$ cat src/rtl/demux_drive_ctrl.sv
// -----------------------------------------------------------------------------
// demux_drive_ctrl
//
// Sequencer in front of a 4-way NAND-gate demultiplexer slice. Requests
// (data bit, destination lane) are accepted over a valid/ready handshake,
// buffered in a small FIFO, and presented to the demux with break-before-make
// timing. The select lines only change while the demux data input is low, so
// the gate-level slice never glitches onto an unintended lane.
//
// Handshake: a request transfers on a rising edge where in_valid && in_ready.
// in_ready depends only on the registered occupancy (count < DEPTH), never on
// in_valid. The producer holds in_data/in_dest stable while in_valid is high.
//
// Parameters:
//   DEPTH      FIFO entries (power of 2, >= 2)
//   HOLD       cycles dmx_a is asserted per entry (>= 1)
//
// Ports:
//   clk        single clock, rising edge
//   rst_n      asynchronous active-low reset
//   in_valid   request valid
//   in_ready   FIFO can accept (count < DEPTH)
//   in_data    bit to steer
//   in_dest    destination lane 0..3
//   dmx_a      registered demux data input
//   dmx_s      registered demux select
//   done       one-cycle pulse when an entry finishes its drive phase
//   busy       FSM not idle, or FIFO not empty
//   count      FIFO occupancy
//   scan_req   lamp-test sweep request (only with DEMUX_SCAN_EN)
//   dbg_state  current FSM state, for observation only
//
// Optional feature: define DEMUX_SCAN_EN to add the scan_req input and the
// lamp-test sweep states. With the macro undefined the block has no scan
// logic at all.
// -----------------------------------------------------------------------------
module demux_drive_ctrl #(
  parameter int DEPTH = 4,
  parameter int HOLD  = 1
) (
  input  logic                   clk,
  input  logic                   rst_n,
  input  logic                   in_valid,
  output logic                   in_ready,
  input  logic                   in_data,
  input  logic [1:0]             in_dest,
  output logic                   dmx_a,
  output logic [1:0]             dmx_s,
  output logic                   done,
  output logic                   busy,
  output logic [$clog2(DEPTH):0] count,
`ifdef DEMUX_SCAN_EN
  input  logic                   scan_req,
`endif
  output logic [2:0]             dbg_state
);

  localparam int AW = $clog2(DEPTH);
  localparam int CW = AW + 1;
  // Hold counter counts down from HOLD-1 to 0; keep at least one bit.
  localparam int HW = (HOLD > 1) ? $clog2(HOLD) : 1;

  localparam logic [2:0] ST_IDLE       = 3'd0;
  localparam logic [2:0] ST_SETUP      = 3'd1;
  localparam logic [2:0] ST_DRIVE      = 3'd2;
`ifdef DEMUX_SCAN_EN
  localparam logic [2:0] ST_SCAN_SETUP = 3'd3;
  localparam logic [2:0] ST_SCAN_DRIVE = 3'd4;
`endif

  // ---------------------------------------------------------------------------
  // FIFO storage: entry = {data, dest}
  // ---------------------------------------------------------------------------
  logic [2:0]    mem_q [DEPTH];
  logic [AW-1:0] wr_ptr_q;
  logic [AW-1:0] rd_ptr_q;
  logic [CW-1:0] count_q;
  logic [CW-1:0] count_d;
  logic          push;
  logic          pop;
  logic [2:0]    head;

  assign in_ready = (count_q < CW'(DEPTH));
  assign push     = in_valid && in_ready;
  assign head     = mem_q[rd_ptr_q];

  // Contents are don't-care after reset, so the array carries no reset.
  always_ff @(posedge clk) begin
    if (push) begin
      mem_q[wr_ptr_q] <= {in_data, in_dest};
    end
  end

  always_comb begin
    count_d = count_q;
    case ({push, pop})
      2'b10:   count_d = count_q + 1'b1;
      2'b01:   count_d = count_q - 1'b1;
      default: count_d = count_q;
    endcase
  end

  // Pointers are AW bits wide and DEPTH is a power of 2, so the natural
  // binary overflow gives the modulo-DEPTH wrap.
  always_ff @(posedge clk or negedge rst_n) begin
    if (!rst_n) begin
      wr_ptr_q <= '0;
      rd_ptr_q <= '0;
      count_q  <= '0;
    end else begin
      if (push) begin
        wr_ptr_q <= wr_ptr_q + 1'b1;
      end
      if (pop) begin
        rd_ptr_q <= rd_ptr_q + 1'b1;
      end
      count_q <= count_d;
    end
  end

  // ---------------------------------------------------------------------------
  // Sequencer FSM
  // ---------------------------------------------------------------------------
  logic [2:0]    state_q, state_d;
  logic          dmx_a_q, dmx_a_d;
  logic [1:0]    dmx_s_q, dmx_s_d;
  logic          done_q,  done_d;
  logic [HW-1:0] hold_q,  hold_d;
  logic          data_q,  data_d;   // data bit of the entry being presented
`ifdef DEMUX_SCAN_EN
  logic [1:0]    lane_q,  lane_d;   // lane being lit during the sweep
`endif

  always_comb begin
    state_d = state_q;
    dmx_a_d = dmx_a_q;
    dmx_s_d = dmx_s_q;
    done_d  = 1'b0;
    hold_d  = hold_q;
    data_d  = data_q;
    pop     = 1'b0;
`ifdef DEMUX_SCAN_EN
    lane_d  = lane_q;
`endif

    case (state_q)
      ST_IDLE: begin
        dmx_a_d = 1'b0;
        if (count_q != '0) begin
          // dmx_a is already low, so the select may move on this edge.
          pop     = 1'b1;
          dmx_s_d = head[1:0];
          data_d  = head[2];
          state_d = ST_SETUP;
        end
`ifdef DEMUX_SCAN_EN
        else if (scan_req) begin
          lane_d  = 2'd0;
          dmx_s_d = 2'd0;
          state_d = ST_SCAN_SETUP;
        end
`endif
      end

      ST_SETUP: begin
        // One settle cycle with the new select and a low data input.
        dmx_a_d = data_q;
        hold_d  = HW'(HOLD - 1);
        state_d = ST_DRIVE;
      end

      ST_DRIVE: begin
        if (hold_q == '0) begin
          // dmx_a falls on this edge, so loading the next select here
          // still respects break-before-make.
          dmx_a_d = 1'b0;
          done_d  = 1'b1;
          if (count_q != '0) begin
            pop     = 1'b1;
            dmx_s_d = head[1:0];
            data_d  = head[2];
            state_d = ST_SETUP;
          end else begin
            state_d = ST_IDLE;
          end
        end else begin
          hold_d = hold_q - 1'b1;
        end
      end

`ifdef DEMUX_SCAN_EN
      ST_SCAN_SETUP: begin
        dmx_a_d = 1'b1;
        hold_d  = HW'(HOLD - 1);
        state_d = ST_SCAN_DRIVE;
      end

      ST_SCAN_DRIVE: begin
        if (hold_q == '0) begin
          dmx_a_d = 1'b0;
          if (lane_q == 2'd3) begin
            // Queued requests are picked up from IDLE on the next edge.
            state_d = ST_IDLE;
          end else begin
            lane_d  = lane_q + 2'd1;
            dmx_s_d = lane_q + 2'd1;
            state_d = ST_SCAN_SETUP;
          end
        end else begin
          hold_d = hold_q - 1'b1;
        end
      end
`endif

      default: begin
        dmx_a_d = 1'b0;
        state_d = ST_IDLE;
      end
    endcase
  end

  always_ff @(posedge clk or negedge rst_n) begin
    if (!rst_n) begin
      state_q <= ST_IDLE;
      dmx_a_q <= 1'b0;
      dmx_s_q <= 2'd0;
      done_q  <= 1'b0;
      hold_q  <= '0;
      data_q  <= 1'b0;
`ifdef DEMUX_SCAN_EN
      lane_q  <= 2'd0;
`endif
    end else begin
      state_q <= state_d;
      dmx_a_q <= dmx_a_d;
      dmx_s_q <= dmx_s_d;
      done_q  <= done_d;
      hold_q  <= hold_d;
      data_q  <= data_d;
`ifdef DEMUX_SCAN_EN
      lane_q  <= lane_d;
`endif
    end
  end

  assign dmx_a     = dmx_a_q;
  assign dmx_s     = dmx_s_q;
  assign done      = done_q;
  assign count     = count_q;
  assign busy      = (state_q != ST_IDLE) || (count_q != '0);
  assign dbg_state = state_q;

endmodule

$ cat config.mk
export PLATFORM = asap7
export DESIGN_NAME = demux_drive_ctrl
export DESIGN_NICKNAME = d
export VERILOG_FILES = /design/src/rtl/demux_drive_ctrl.sv
export SDC_FILE = /design/constraint.sdc
export NUM_CORES = 1
export LEC_CHECK = 0
export ABC_AREA = 1
export BUFFER_PORTS_ARGS = -buffer_cell BUFx2_ASAP7_75t_R
export CORE_UTILIZATION = 57
export CORNER = BC
export DETAILED_ROUTE_END_ITERATION = 8
export GPL_ROUTABILITY_DRIVEN = 0
export PLACE_DENSITY = 0.8
export SETUP_SLACK_MARGIN = 20.0
export SYNTH_ARGS = -nofsm -noshare
export SYNTH_HDL_FRONTEND = slang
export SYNTH_SLANG_ARGS = --single-unit
$ cat constraint.sdc
# times in ps, capacitances in fF
create_clock -name clk -period 188 [get_ports clk]
set_clock_uncertainty 5 [all_clocks]
set_input_delay 9.4 -clock clk [delete_from_list [all_inputs] [get_ports clk]]
set_output_delay 9.4 -clock clk [all_outputs]
set_load 1 [all_outputs]
==> flow_summary.toml, run 1 <==
[status]
status = "complete, no violations"

[power]
p_int_uw = 799
p_sw_uw = 524
power_density_mw_per_mm2 = 54900
pwr-share-clk_pct = 7.5
power_frac_seq_pct = 35.6
p_sw_share_pct = 39.6
max-vdd-ir-drop_mv = 28.5
power_frac_comb_pct = 56.9
p_leak_nw = 12.5

[global_routing]
grt_max_degree = 15
grt_pass1_wl_um = 501
grt.total_usage_pct = 6.63
grt_pass1_vias = 1187
globalRouteOverflowTotal = 0

[clock_tree]
numClockSinks = 26
cts_buffer_depth = 2
clk_pin_slew_ps = 33
htreeDepth = 1
insertion_delay_ps = 37
cts_tree = "built"
root_buffer = "BUFx2"
numCtsBuffers = 3

[yosys]
synth_area_um2 = 19.3
synth_comb_area_leader = "simple AND/OR/NAND/NOR gates"
synth_seq_area_share_pct = 45.6
synth_adder_area_share_pct = 0
ys_warn_count = 1
synth_cell_type_count = 27
synth-simple-area-share_pct = 25.8
syn_inst = 139
synth_area_per_cell_um2 = 0.139
synth_compound_gate_area_share_pct = 13.4
ys_ff_latch = 26
synthXorXnorAreaFrac_pct = 5.97

[worst_hold_path]
min_from = "in_valid"
holdPathEnd = "wr_ptr_q[0]"
hold_path.class = "input port to register"
whs_path_depth = 4

[sta]
period_minus_slack_ps = 167
worstMarginPinSlew_ps = 47.6
hold_viol = 0
finalCritPeriodShare_pct = 89.0
rsz0062_at_grt = "true"
tns_ps = 0
setup_viol_count_final = 0
drv_slew = 0
relSlewSlack_pct = 85.1
fmax_ghz = 5.98

[critical_path]
r2r-end = "count[1]"
cp_cell_sequence = "BUFx3 -> INVx4 -> OR4x2 -> BUFx3"
cp_max_fo = 2
worstRegToRegCells = 6
end_kind = "primary output"
reg2reg_from = "count[0]"
critPathMostFrequentCell = "BUFx3"
slowest_delay_ps = 48
crit_path_start_kind = "register"
crit_family = "flip-flops"
cp_num_buf_inv = 3
critPathKind = "register to primary output"
r2r_slack_ps = 24
worstPathRequired_ps = 174
worstPathArrival_ps = 153
crit_slowest_cell = "DFFASRHQNx1"

[drt]
drt-total-wl_um = 296
routed-wl-m4_um = 15
vias = 1237
antenna_left = 0
routed.top_layer = "M5"
wl_m2_um = 110
wl_per_cell_um = 1.27
viasPerCell = 5.31
drt_iter0_drc = 15
route.detailed.drc = 0
drtPass1Iterations = 2
dr_wl_m3_um = 156

[cells_and_area]
nFillCells = 180
fin_util_pct = 73.6
seq_area_um2 = 8.81
area_growth_pct = 24.9
antenna_cells = 0
multiInputGateArea_um2 = 8.72
layout.nets = 198
design_area_um2 = 24.1
stdcell_count = 233
drive_gt1_share_pct = 34.0

[place]
place_inst = 209
hpwl_um = 224
dpl_cell_area_um2 = 22.0
io_buffers = 16

[floorplan]
dieHeight_um = 7.82
boundaryPins = 18
dieArea_um2 = 61.1
rows = 21
design.core.area_um2 = 32.8
initial_core_util_pct = 58.9
die_x_um = 7.82

[run]
maxCapViolations = 0
==> synthesized netlist by cell type <==
cell type     n  area, µm²
AND2x2        4      0.350
AND3x1        2      0.175
AND4x2        1      0.117
AO21x1       14       1.22
AOI21x1       6      0.700
BUFx2         3      0.219
BUFx6f        3      0.437
DFFASRHQNx1  14       5.31
DFFHQNx1     12       3.50
INVx1        19      0.831
INVx2         1     0.0583
INVx8         1      0.146
NAND2x1      11      0.962
NAND2x2       2      0.292
NAND3x1       3      0.481
NOR2x1       24       2.10
NOR2x2        1      0.146
NOR3x1        1      0.160
OA21x2        3      0.306
OAI21x1       3      0.350
OR2x2         1     0.0875
OR4x2         1      0.117
TIEHIx1       1     0.0437
TIELOx1       1     0.0437
XNOR2x2       1      0.160
XOR2x1        2      0.350
XOR2x2        4      0.642
==> tightest hold or removal path: stages <==
cell     delay, ps
BUFx2           10
BUFx2           13
NAND2x2          9
XOR2x2          21
==> power by group through the flow <==
stage	sequential, mW	combinational (mW)	clock (mW)
after global placement	0.479	0.667	0
final	0.472	0.753	0.0986
after floorplan	0.464	0.607	0
after global routing	0.478	0.785	0.104
after detailed placement	0.481	0.677	0
after CTS	0.473	0.718	0.0990
==> repair_timing <==
item / CTS / global route
hold endpoints to repair: 28 / 0
setup buffers: 4 / 4
hold buffers: 12 / 0
setup endpoints to repair: 3 / 3
resized for setup: 5 / 0
pin swaps: 0 / 2
==> registers in the layout (all words and copies together), names as in the netlist <==
name,cells
mem_q,12
rd_ptr_q,2
data_q,1
done,1
count,3
dmx_a,1
dbg_state,2
dmx_s,2
wr_ptr_q,2
==> routing by layer <==
| metal | global-route usage (%) | vias to the layer above |
|---|---|---|
| M2 | 13.7 | 666 |
| M4 | 1.81 | 16 |
| M6 | 0 | 0 |
| M1 | - | 510 |
| M5 | 3.39 | 0 |
| M7 | 0 | - |
| M3 | 13.8 | 45 |
==> layout by cell type (no fill, tap or decap), types with 4 or more instances in the layout <==
cell and count:
BUFx3 12, XOR2x2 4, TIEHIx1 14, AOI21x1 6, DFFHQNx1 12, BUFx2 30, NAND2x1 11, NOR2x1 24
AO21x1 14, INVx1 19, DFFASRHQNx1 14, AND2x2 4
==> kinds of logic after synthesis <==
logic type | Yosys count
compound gates | 26
buf+inv | 27
other cells | 2
flops | 26
xor+xnor | 7
simple gates | 51
==> area by class of cell <==
class | instances | share of cell area (%)
well taps | 42 | 5.08
inverters | 21 | 4.41
flip-flops and latches | 26 | 36.5
clock buffers | 4 | 1.39
multi-input cells | 84 | 36.2
tie cells | 15 | 2.72
repair buffers | 41 | 13.7
==> worst max-delay path by stage <==
| stage | startpoint | endpoint | slack [ps] | cells past startpoint |
|---|---|---|---|---|
| 3_5_place_dp | count[2] | rd_ptr_q[1] | 20 | 5 |
| 6_report | dbg_state[0] | busy | 21 | 4 |
| 2_1_floorplan | count[2] | rd_ptr_q[1] | 23 | 5 |
| 4_1_cts | count[2] | busy | 21 | 4 |
| 3_3_place_gp | count[2] | rd_ptr_q[1] | 22 | 5 |
| 5_1_grt | dbg_state[0] | busy | 18 | 4 |
==> metrics by stage <==
stage / total power [mW] / setup slack [ps] / hold slack (ps)
final: 1.32 / 20.7 / 5.65
after global routing: 1.37 / 17.8 / 4.81
after CTS: 1.29 / 21.4 / 4.78
after detailed placement: 1.16 / 19.7 / 8.97
after global placement: 1.15 / 22.0 / 8.66
after floorplan: 1.07 / 23.1 / -12.5
No activity file was read; power rests on OpenSTA's default activity.
==> inputs of run 2 (changes only) <==
--- a/config.mk
+++ b/config.mk
@@ -5,13 +5,13 @@
 export SDC_FILE = /design/constraint.sdc
 export NUM_CORES = 1
 export LEC_CHECK = 0
-export ABC_AREA = 1
+export ABC_AREA = 0
 export BUFFER_PORTS_ARGS = -buffer_cell BUFx2_ASAP7_75t_R
-export CORE_UTILIZATION = 57
+export CORE_UTILIZATION = 56
 export CORNER = BC
 export DETAILED_ROUTE_END_ITERATION = 8
 export GPL_ROUTABILITY_DRIVEN = 0
-export PLACE_DENSITY = 0.8
+export PLACE_DENSITY = 0.79
 export SETUP_SLACK_MARGIN = 20.0
 export SYNTH_ARGS = -nofsm -noshare
 export SYNTH_HDL_FRONTEND = slang
==> run 2 against run 1 <==
Net effect: sequential share of layout area grew 4.2 points; die area shrank 5.6%; cell area shrank 10%; largest cell class unchanged; routed wire length shrank 6.8%; hold slack lost 0.48 ps; total power shrank 14%.
==> flow_summary.toml, run 2 <==
[yosys]
synth_seq_area_share_pct = 50.2
synth_adder_area_share_pct = 0
yosysTopAreaCellShare_pct = 30.2
synth.most_common_cell = "INVx1"
synth-async-reset-ratio_pct = 53.8
synth_top_flop_cell = "DFFASRHQNx1"
synth-simple-area-share_pct = 20.1
synthXorXnorAreaFrac_pct = 4.65
syn_inst = 123
yosys.area.top_type = "DFFASRHQNx1"
synth_area_um2 = 17.6
ys_ff_latch = 26
synth_compound_gate_area_share_pct = 16.2
synth_area_per_cell_um2 = 0.143
synth_cell_type_count = 27
ys_warn_count = 1
synth_comb_area_leader = "simple AND/OR/NAND/NOR gates"
synthTopCellsByArea = "DFFASRHQNx1 30%, DFFHQNx1 20%, AO21x1 5.5%, NAND2x1 5.0%, INVx1 4.7%"
synth_common_cells = "19 x INVx1, 14 x DFFASRHQNx1, 12 x DFFHQNx1, 11 x AO21x1, 10 x NAND2x1"

[floorplan]
boundaryPins = 18
initial_core_util_pct = 58.4
rows = 20
die_x_um = 7.60
dieHeight_um = 7.60
dieArea_um2 = 57.7
design.core.area_um2 = 30.0

[power]
power_frac_seq_pct = 42.4
p_sw_share_pct = 33.7
p_int_uw = 751
p_leak_nw = 11.2
pwr-share-clk_pct = 8.5
max-vdd-ir-drop_mv = 21.8
p_sw_uw = 382
power_density_mw_per_mm2 = 52400
power_frac_comb_pct = 49.1

[cells_and_area]
layout.cells.most_common_list = "29 x BUFx2, 19 x INVx1, 14 x DFFASRHQNx1, 14 x TIEHIx1, 12 x DFFHQNx1"
layout.nets = 176
area_growth_pct = 23.2
largest_register_ffs = 12
nFillCells = 148
fin_util_pct = 72.0
largest_register = "mem_q"
layout.cells.most_common = "BUFx2"
drive_gt1_share_pct = 39.1
antenna_cells = 0

[drt]
dr_wl_m3_um = 132
wl_m2_um = 107
viasPerCell = 5.46
routed-wl-m4_um = 24
route.detailed.drc = 0
drt-total-wl_um = 276
antenna_left = 0
vias = 1141
drt_iter0_drc = 42
wl_per_cell_um = 1.32
drtPass1Iterations = 3

[clock_tree]
cts_tree = "built"
htreeDepth = 1
numClockSinks = 26
cts_buffer_depth = 2
clk_pin_slew_ps = 31
numCtsBuffers = 3
insertion_delay_ps = 38
root_buffer = "BUFx2"

[status]
status = "complete, no violations"

[worst_hold_path]
hold_path.class = "input port to register"

[run]
maxCapViolations = 0

[sta]
drv_slew = 0
finalCritPeriodShare_pct = 89.7
worstMarginPinSlew_ps = 45.0
tns_ps = 0
relSlewSlack_pct = 85.9
rsz0062_at_grt = "true"
setup_viol_count_final = 0
fmax_ghz = 5.93
period_minus_slack_ps = 169
hold_viol = 0

[critical_path]
crit_path_start_kind = "register"
cp_cell_sequence = "BUFx3 -> AND5x1 -> INVx1 -> BUFx3"
worstPathArrival_ps = 154
end_kind = "primary output"
critPathKind = "register to primary output"
slowest_delay_ps = 48
critPathMostFrequentCell = "BUFx3"
cp_max_fo = 5
crit_slowest_cell = "DFFASRHQNx1"
worstPathRequired_ps = 174

[place]
io_buffers = 16
hpwl_um = 203

[global_routing]
grt_pass1_vias = 1074
grt_pass1_wl_um = 474
globalRouteOverflowTotal = 0
grt.total_usage_pct = 6.38
grt_max_degree = 15
==> run 2: cell types whose count changed in the layout (fill, tap and decap cells not counted), sizes merged, moves of 3 or more <==
cell / delta
OR3: +6
OA211: +6
XNOR2: +3
NAND3: -3
BUF: -8
XOR2: -5
OA21: +5
AO21: -3
AOI21: -6
NOR2: -16
==> run 2: worst max-delay path: cells and delay by family (launching register included) <==
kind                   cells  cell delay, ps
buffers and inverters      3              37
flip-flops                 1              48
AND/OR/NAND/NOR            1              30
==> run 2: final cells by class <==
type | count | area, µm² | share of cell area, %
tap | 40 | 1.17 | 5.39
sequential | 26 | 8.81 | 40.7
tie | 15 | 0.656 | 3.03
clock buffer | 4 | 0.335 | 1.55
inverter | 21 | 0.962 | 4.45
multi-input combinational | 70 | 7.19 | 33.2
timing repair buffer | 33 | 2.51 | 11.6
==> run 2: final timing paths <==
path                                 start           to  slack (ps)  cells past startpoint
worst max register to register    count[2]  mem_q[3][0]          26                      5
worst min-delay path            in_dest[0]  mem_q[1][0]           5                      4
max in group asynchronous            rst_n     count[0]         153                      5
worst max-delay path              count[2]         busy          19                      4
worst min register to register      data_q        dmx_a          38                      2
min in group asynchronous            rst_n     dmx_s[1]          11                      5
==> run 2: through the flow <==
step                      hold WS, ps  instance area, µm²  power [mW]  cells  setup slack [ps]
final                            5.17                21.6        1.13    209              19.5
after global routing             3.12                21.6        1.17    209              14.8
after floorplan                 -12.5                18.1       0.939    136              34.0
after detailed placement         8.89                20.1        1.02    190              29.2
after CTS                       0.110                21.4        1.13    207              20.5
after global placement           8.92                20.1        1.01    190              33.4
==> run 2: repair_timing <==
item | in CTS | in global routing
gates resized for setup | 0 | 1
endpoints found under the setup margin | 1 | 1
setup buffers | 3 | 1
hold endpoints to repair | 27 | 2
hold buffers | 10 | 1
==> run 2: metal layers <==
layer | share of wire, % | vias to the layer above | GRT usage [%]
M7 | 0 | - | 0
M6 | 0 | 0 | 0
M5 | 4.0 | 0 | 3.20
M4 | 8.7 | 14 | 1.71
M3 | 48 | 54 | 11.6
M2 | 39 | 603 | 15.1
M1 | - | 470 | -
==> run 2: cells by family (layout without fill, tap and decap cells) <==
kind of cell	after synthesis	count (layout)
buf+inv	25	58
simple gates	37	37
xor+xnor	5	5
other cells	2	15
compound gates	28	28
flops	26	26
==> run 2: power groups by stage <==
stage / clock network [mW] / registers [mW] / logic [mW]
finish: 0.0964 / 0.481 / 0.556
global placement: 0 / 0.499 / 0.506
global route: 0.104 / 0.489 / 0.582
detailed placement: 0 / 0.502 / 0.514
floorplan: 0 / 0.491 / 0.449
CTS: 0.0972 / 0.480 / 0.552
==> inputs of run 3 (changes only) <==
--- a/config.mk
+++ b/config.mk
@@ -9,9 +9,10 @@
 export BUFFER_PORTS_ARGS = -buffer_cell BUFx2_ASAP7_75t_R
 export CORE_UTILIZATION = 56
 export CORNER = BC
+export CTS_CLUSTER_SIZE = 25
 export DETAILED_ROUTE_END_ITERATION = 8
 export GPL_ROUTABILITY_DRIVEN = 0
-export PLACE_DENSITY = 0.79
+export PLACE_DENSITY_LB_ADDON = 0.15
 export SETUP_SLACK_MARGIN = 20.0
 export SYNTH_ARGS = -nofsm -noshare
 export SYNTH_HDL_FRONTEND = slang
==> run 3 against run 2 <==
Net effect: via count grew 3.3%; routed wire length shrank 4.0%; cell area shrank 0.13%; total power shrank 0.31%; clock power shrank 8.1%; non-clock buffer count shrank 1; clock-buffer cell count shrank 1; register-to-register slack gained 9 ps; hold slack gained 0.31 ps; combinational power grew 1%; utilization shrank 0.097 points.
==> flow_summary.toml, run 3 (synthesized netlist as in run 2, its figures left out) <==
[status]
status = "complete, no violations"

[cells_and_area]
layout.nets = 175
layout.cells.most_common = "BUFx2"
fin_util_pct = 71.9
nFillCells = 163
largest_register = "mem_q"
drive_gt1_share_pct = 38.7
largest_register_ffs = 12
antenna_cells = 0
area_growth_pct = 23.0
layout.cells.most_common_list = "30 x BUFx2, 19 x INVx1, 14 x DFFASRHQNx1, 14 x TIEHIx1, 12 x DFFHQNx1"

[critical_path]
crit_start = "count[2]"
crit_family = "flip-flops"
cp_cell_sequence = "AND5x1 -> INVx1 -> BUFx2"
slowest_delay_ps = 58
crit_slowest_cell = "DFFASRHQNx1"
r2r_slack_ps = 35
cp_max_fo = 4
end_kind = "primary output"
worstRegToRegCells = 5
worstPathArrival_ps = 147
worstPathRequired_ps = 174
r2r-end = "dmx_s[0]"
reg2reg_from = "count[0]"
critPathKind = "register to primary output"
crit_path_start_kind = "register"
cp_num_buf_inv = 2

[drt]
drtPass1Iterations = 2
antenna_left = 0
wl_per_cell_um = 1.27
routed-wl-m4_um = 14
vias = 1179
dr_wl_m3_um = 135
wl_m2_um = 104
drt_iter0_drc = 20
drt-total-wl_um = 265
routed.top_layer = "M5"
route.detailed.drc = 0
viasPerCell = 5.67

[floorplan]
initial_core_util_pct = 58.4
dieHeight_um = 7.60
design.core.area_um2 = 30.0
dieArea_um2 = 57.7
die_x_um = 7.60
boundaryPins = 18
rows = 20

[global_routing]
globalRouteOverflowTotal = 0
grt.total_usage_pct = 5.96
grt_pass1_wl_um = 446
grt_pass1_vias = 1038
grt_max_degree = 16

[sta]
hold_viol = 0
rsz0062_at_grt = "false"
relSlewSlack_pct = 86.3
drv_slew = 0
fmax_ghz = 6.20
finalCritPeriodShare_pct = 85.7
period_minus_slack_ps = 161
fin_ws_ps = 26.8
setup_viol_count_final = 0
worstMarginPinSlew_ps = 43.9
tns_ps = 0

[worst_hold_path]
min_from = "in_data"
whs_path_depth = 4
hold_path.class = "input port to register"
holdPathEnd = "mem_q[1][2]"

[run]
maxCapViolations = 0

[power]
max-vdd-ir-drop_mv = 24.0
p_leak_nw = 11.2
power_density_mw_per_mm2 = 52300

[clock_tree]
insertion_delay_ps = 38
numCtsBuffers = 3
numClockSinks = 26
cts_tree = "built"
root_buffer = "BUFx2"
htreeDepth = 1
post_cts_resized = 0
clk_pin_slew_ps = 33
cts_buffer_depth = 2

[place]
io_buffers = 16
hpwl_um = 204
dpl_worst_slack_ps = 35.0
-- run 3: final cells by class --
cell class	count	area (µm²)	share of cell area, %
sequential	26	8.81	40.8
multi-input combinational	70	7.19	33.3
timing repair buffer	32	2.52	11.7
tap	40	1.17	5.40
inverter	21	0.962	4.46
tie	15	0.656	3.04
clock buffer	3	0.219	1.01
clock inverter	1	0.0729	0.338
-- run 3: worst max path at each step --
stage,to,cells past startpoint
6_report,busy,3
5_1_grt,busy,3
4_1_cts,busy,3
3_5_place_dp,mem_q[3][0],4
3_3_place_gp,mem_q[3][2],4
2_1_floorplan,mem_q[3][0],6
-- run 3: tightest hold or removal path, cell delays in order --
cell and delay (ps):
BUFx2 10, BUFx2 12, BUFx2 15, AO21x1 15
-- run 3: per-stage QoR --
step | instances | power [mW] | hold slack, ps | instance area, µm²
2_1_floorplan | 136 | 0.939 | -12.5 | 18.1
3_3_place_gp | 190 | 1.01 | 8.17 | 20.1
3_5_place_dp | 190 | 1.02 | 8.15 | 20.1
4_1_cts | 207 | 1.12 | 4.52 | 21.4
5_1_grt | 208 | 1.17 | 3.78 | 21.6
6_report | 208 | 1.13 | 5.48 | 21.6
-- run 3: timing repair --
action | 4_1_cts | 5_1_grt
endpoints found under the setup margin | 1 | 1
hold buffers | 11 | 0
gates cloned | 0 | 0
endpoints found under the hold margin | 27 | 0
setup buffers | 2 | 1
-- run 3: power breakdown --
group / leakage, nW / internal (mW) / switching, mW
registers: 3.46 / 0.390 / 0.0877
logic: 7.53 / 0.331 / 0.231
clock network: 0.179 / 0.0251 / 0.0636
-- run 3: metal layers --
metal / vias up / global-route usage [%]
M1: 468 / -
M2: 646 / 13.1
M3: 49 / 12.1
M4: 16 / 1.64
M5: 0 / 2.55
M6: 0 / 0
M7: - / 0
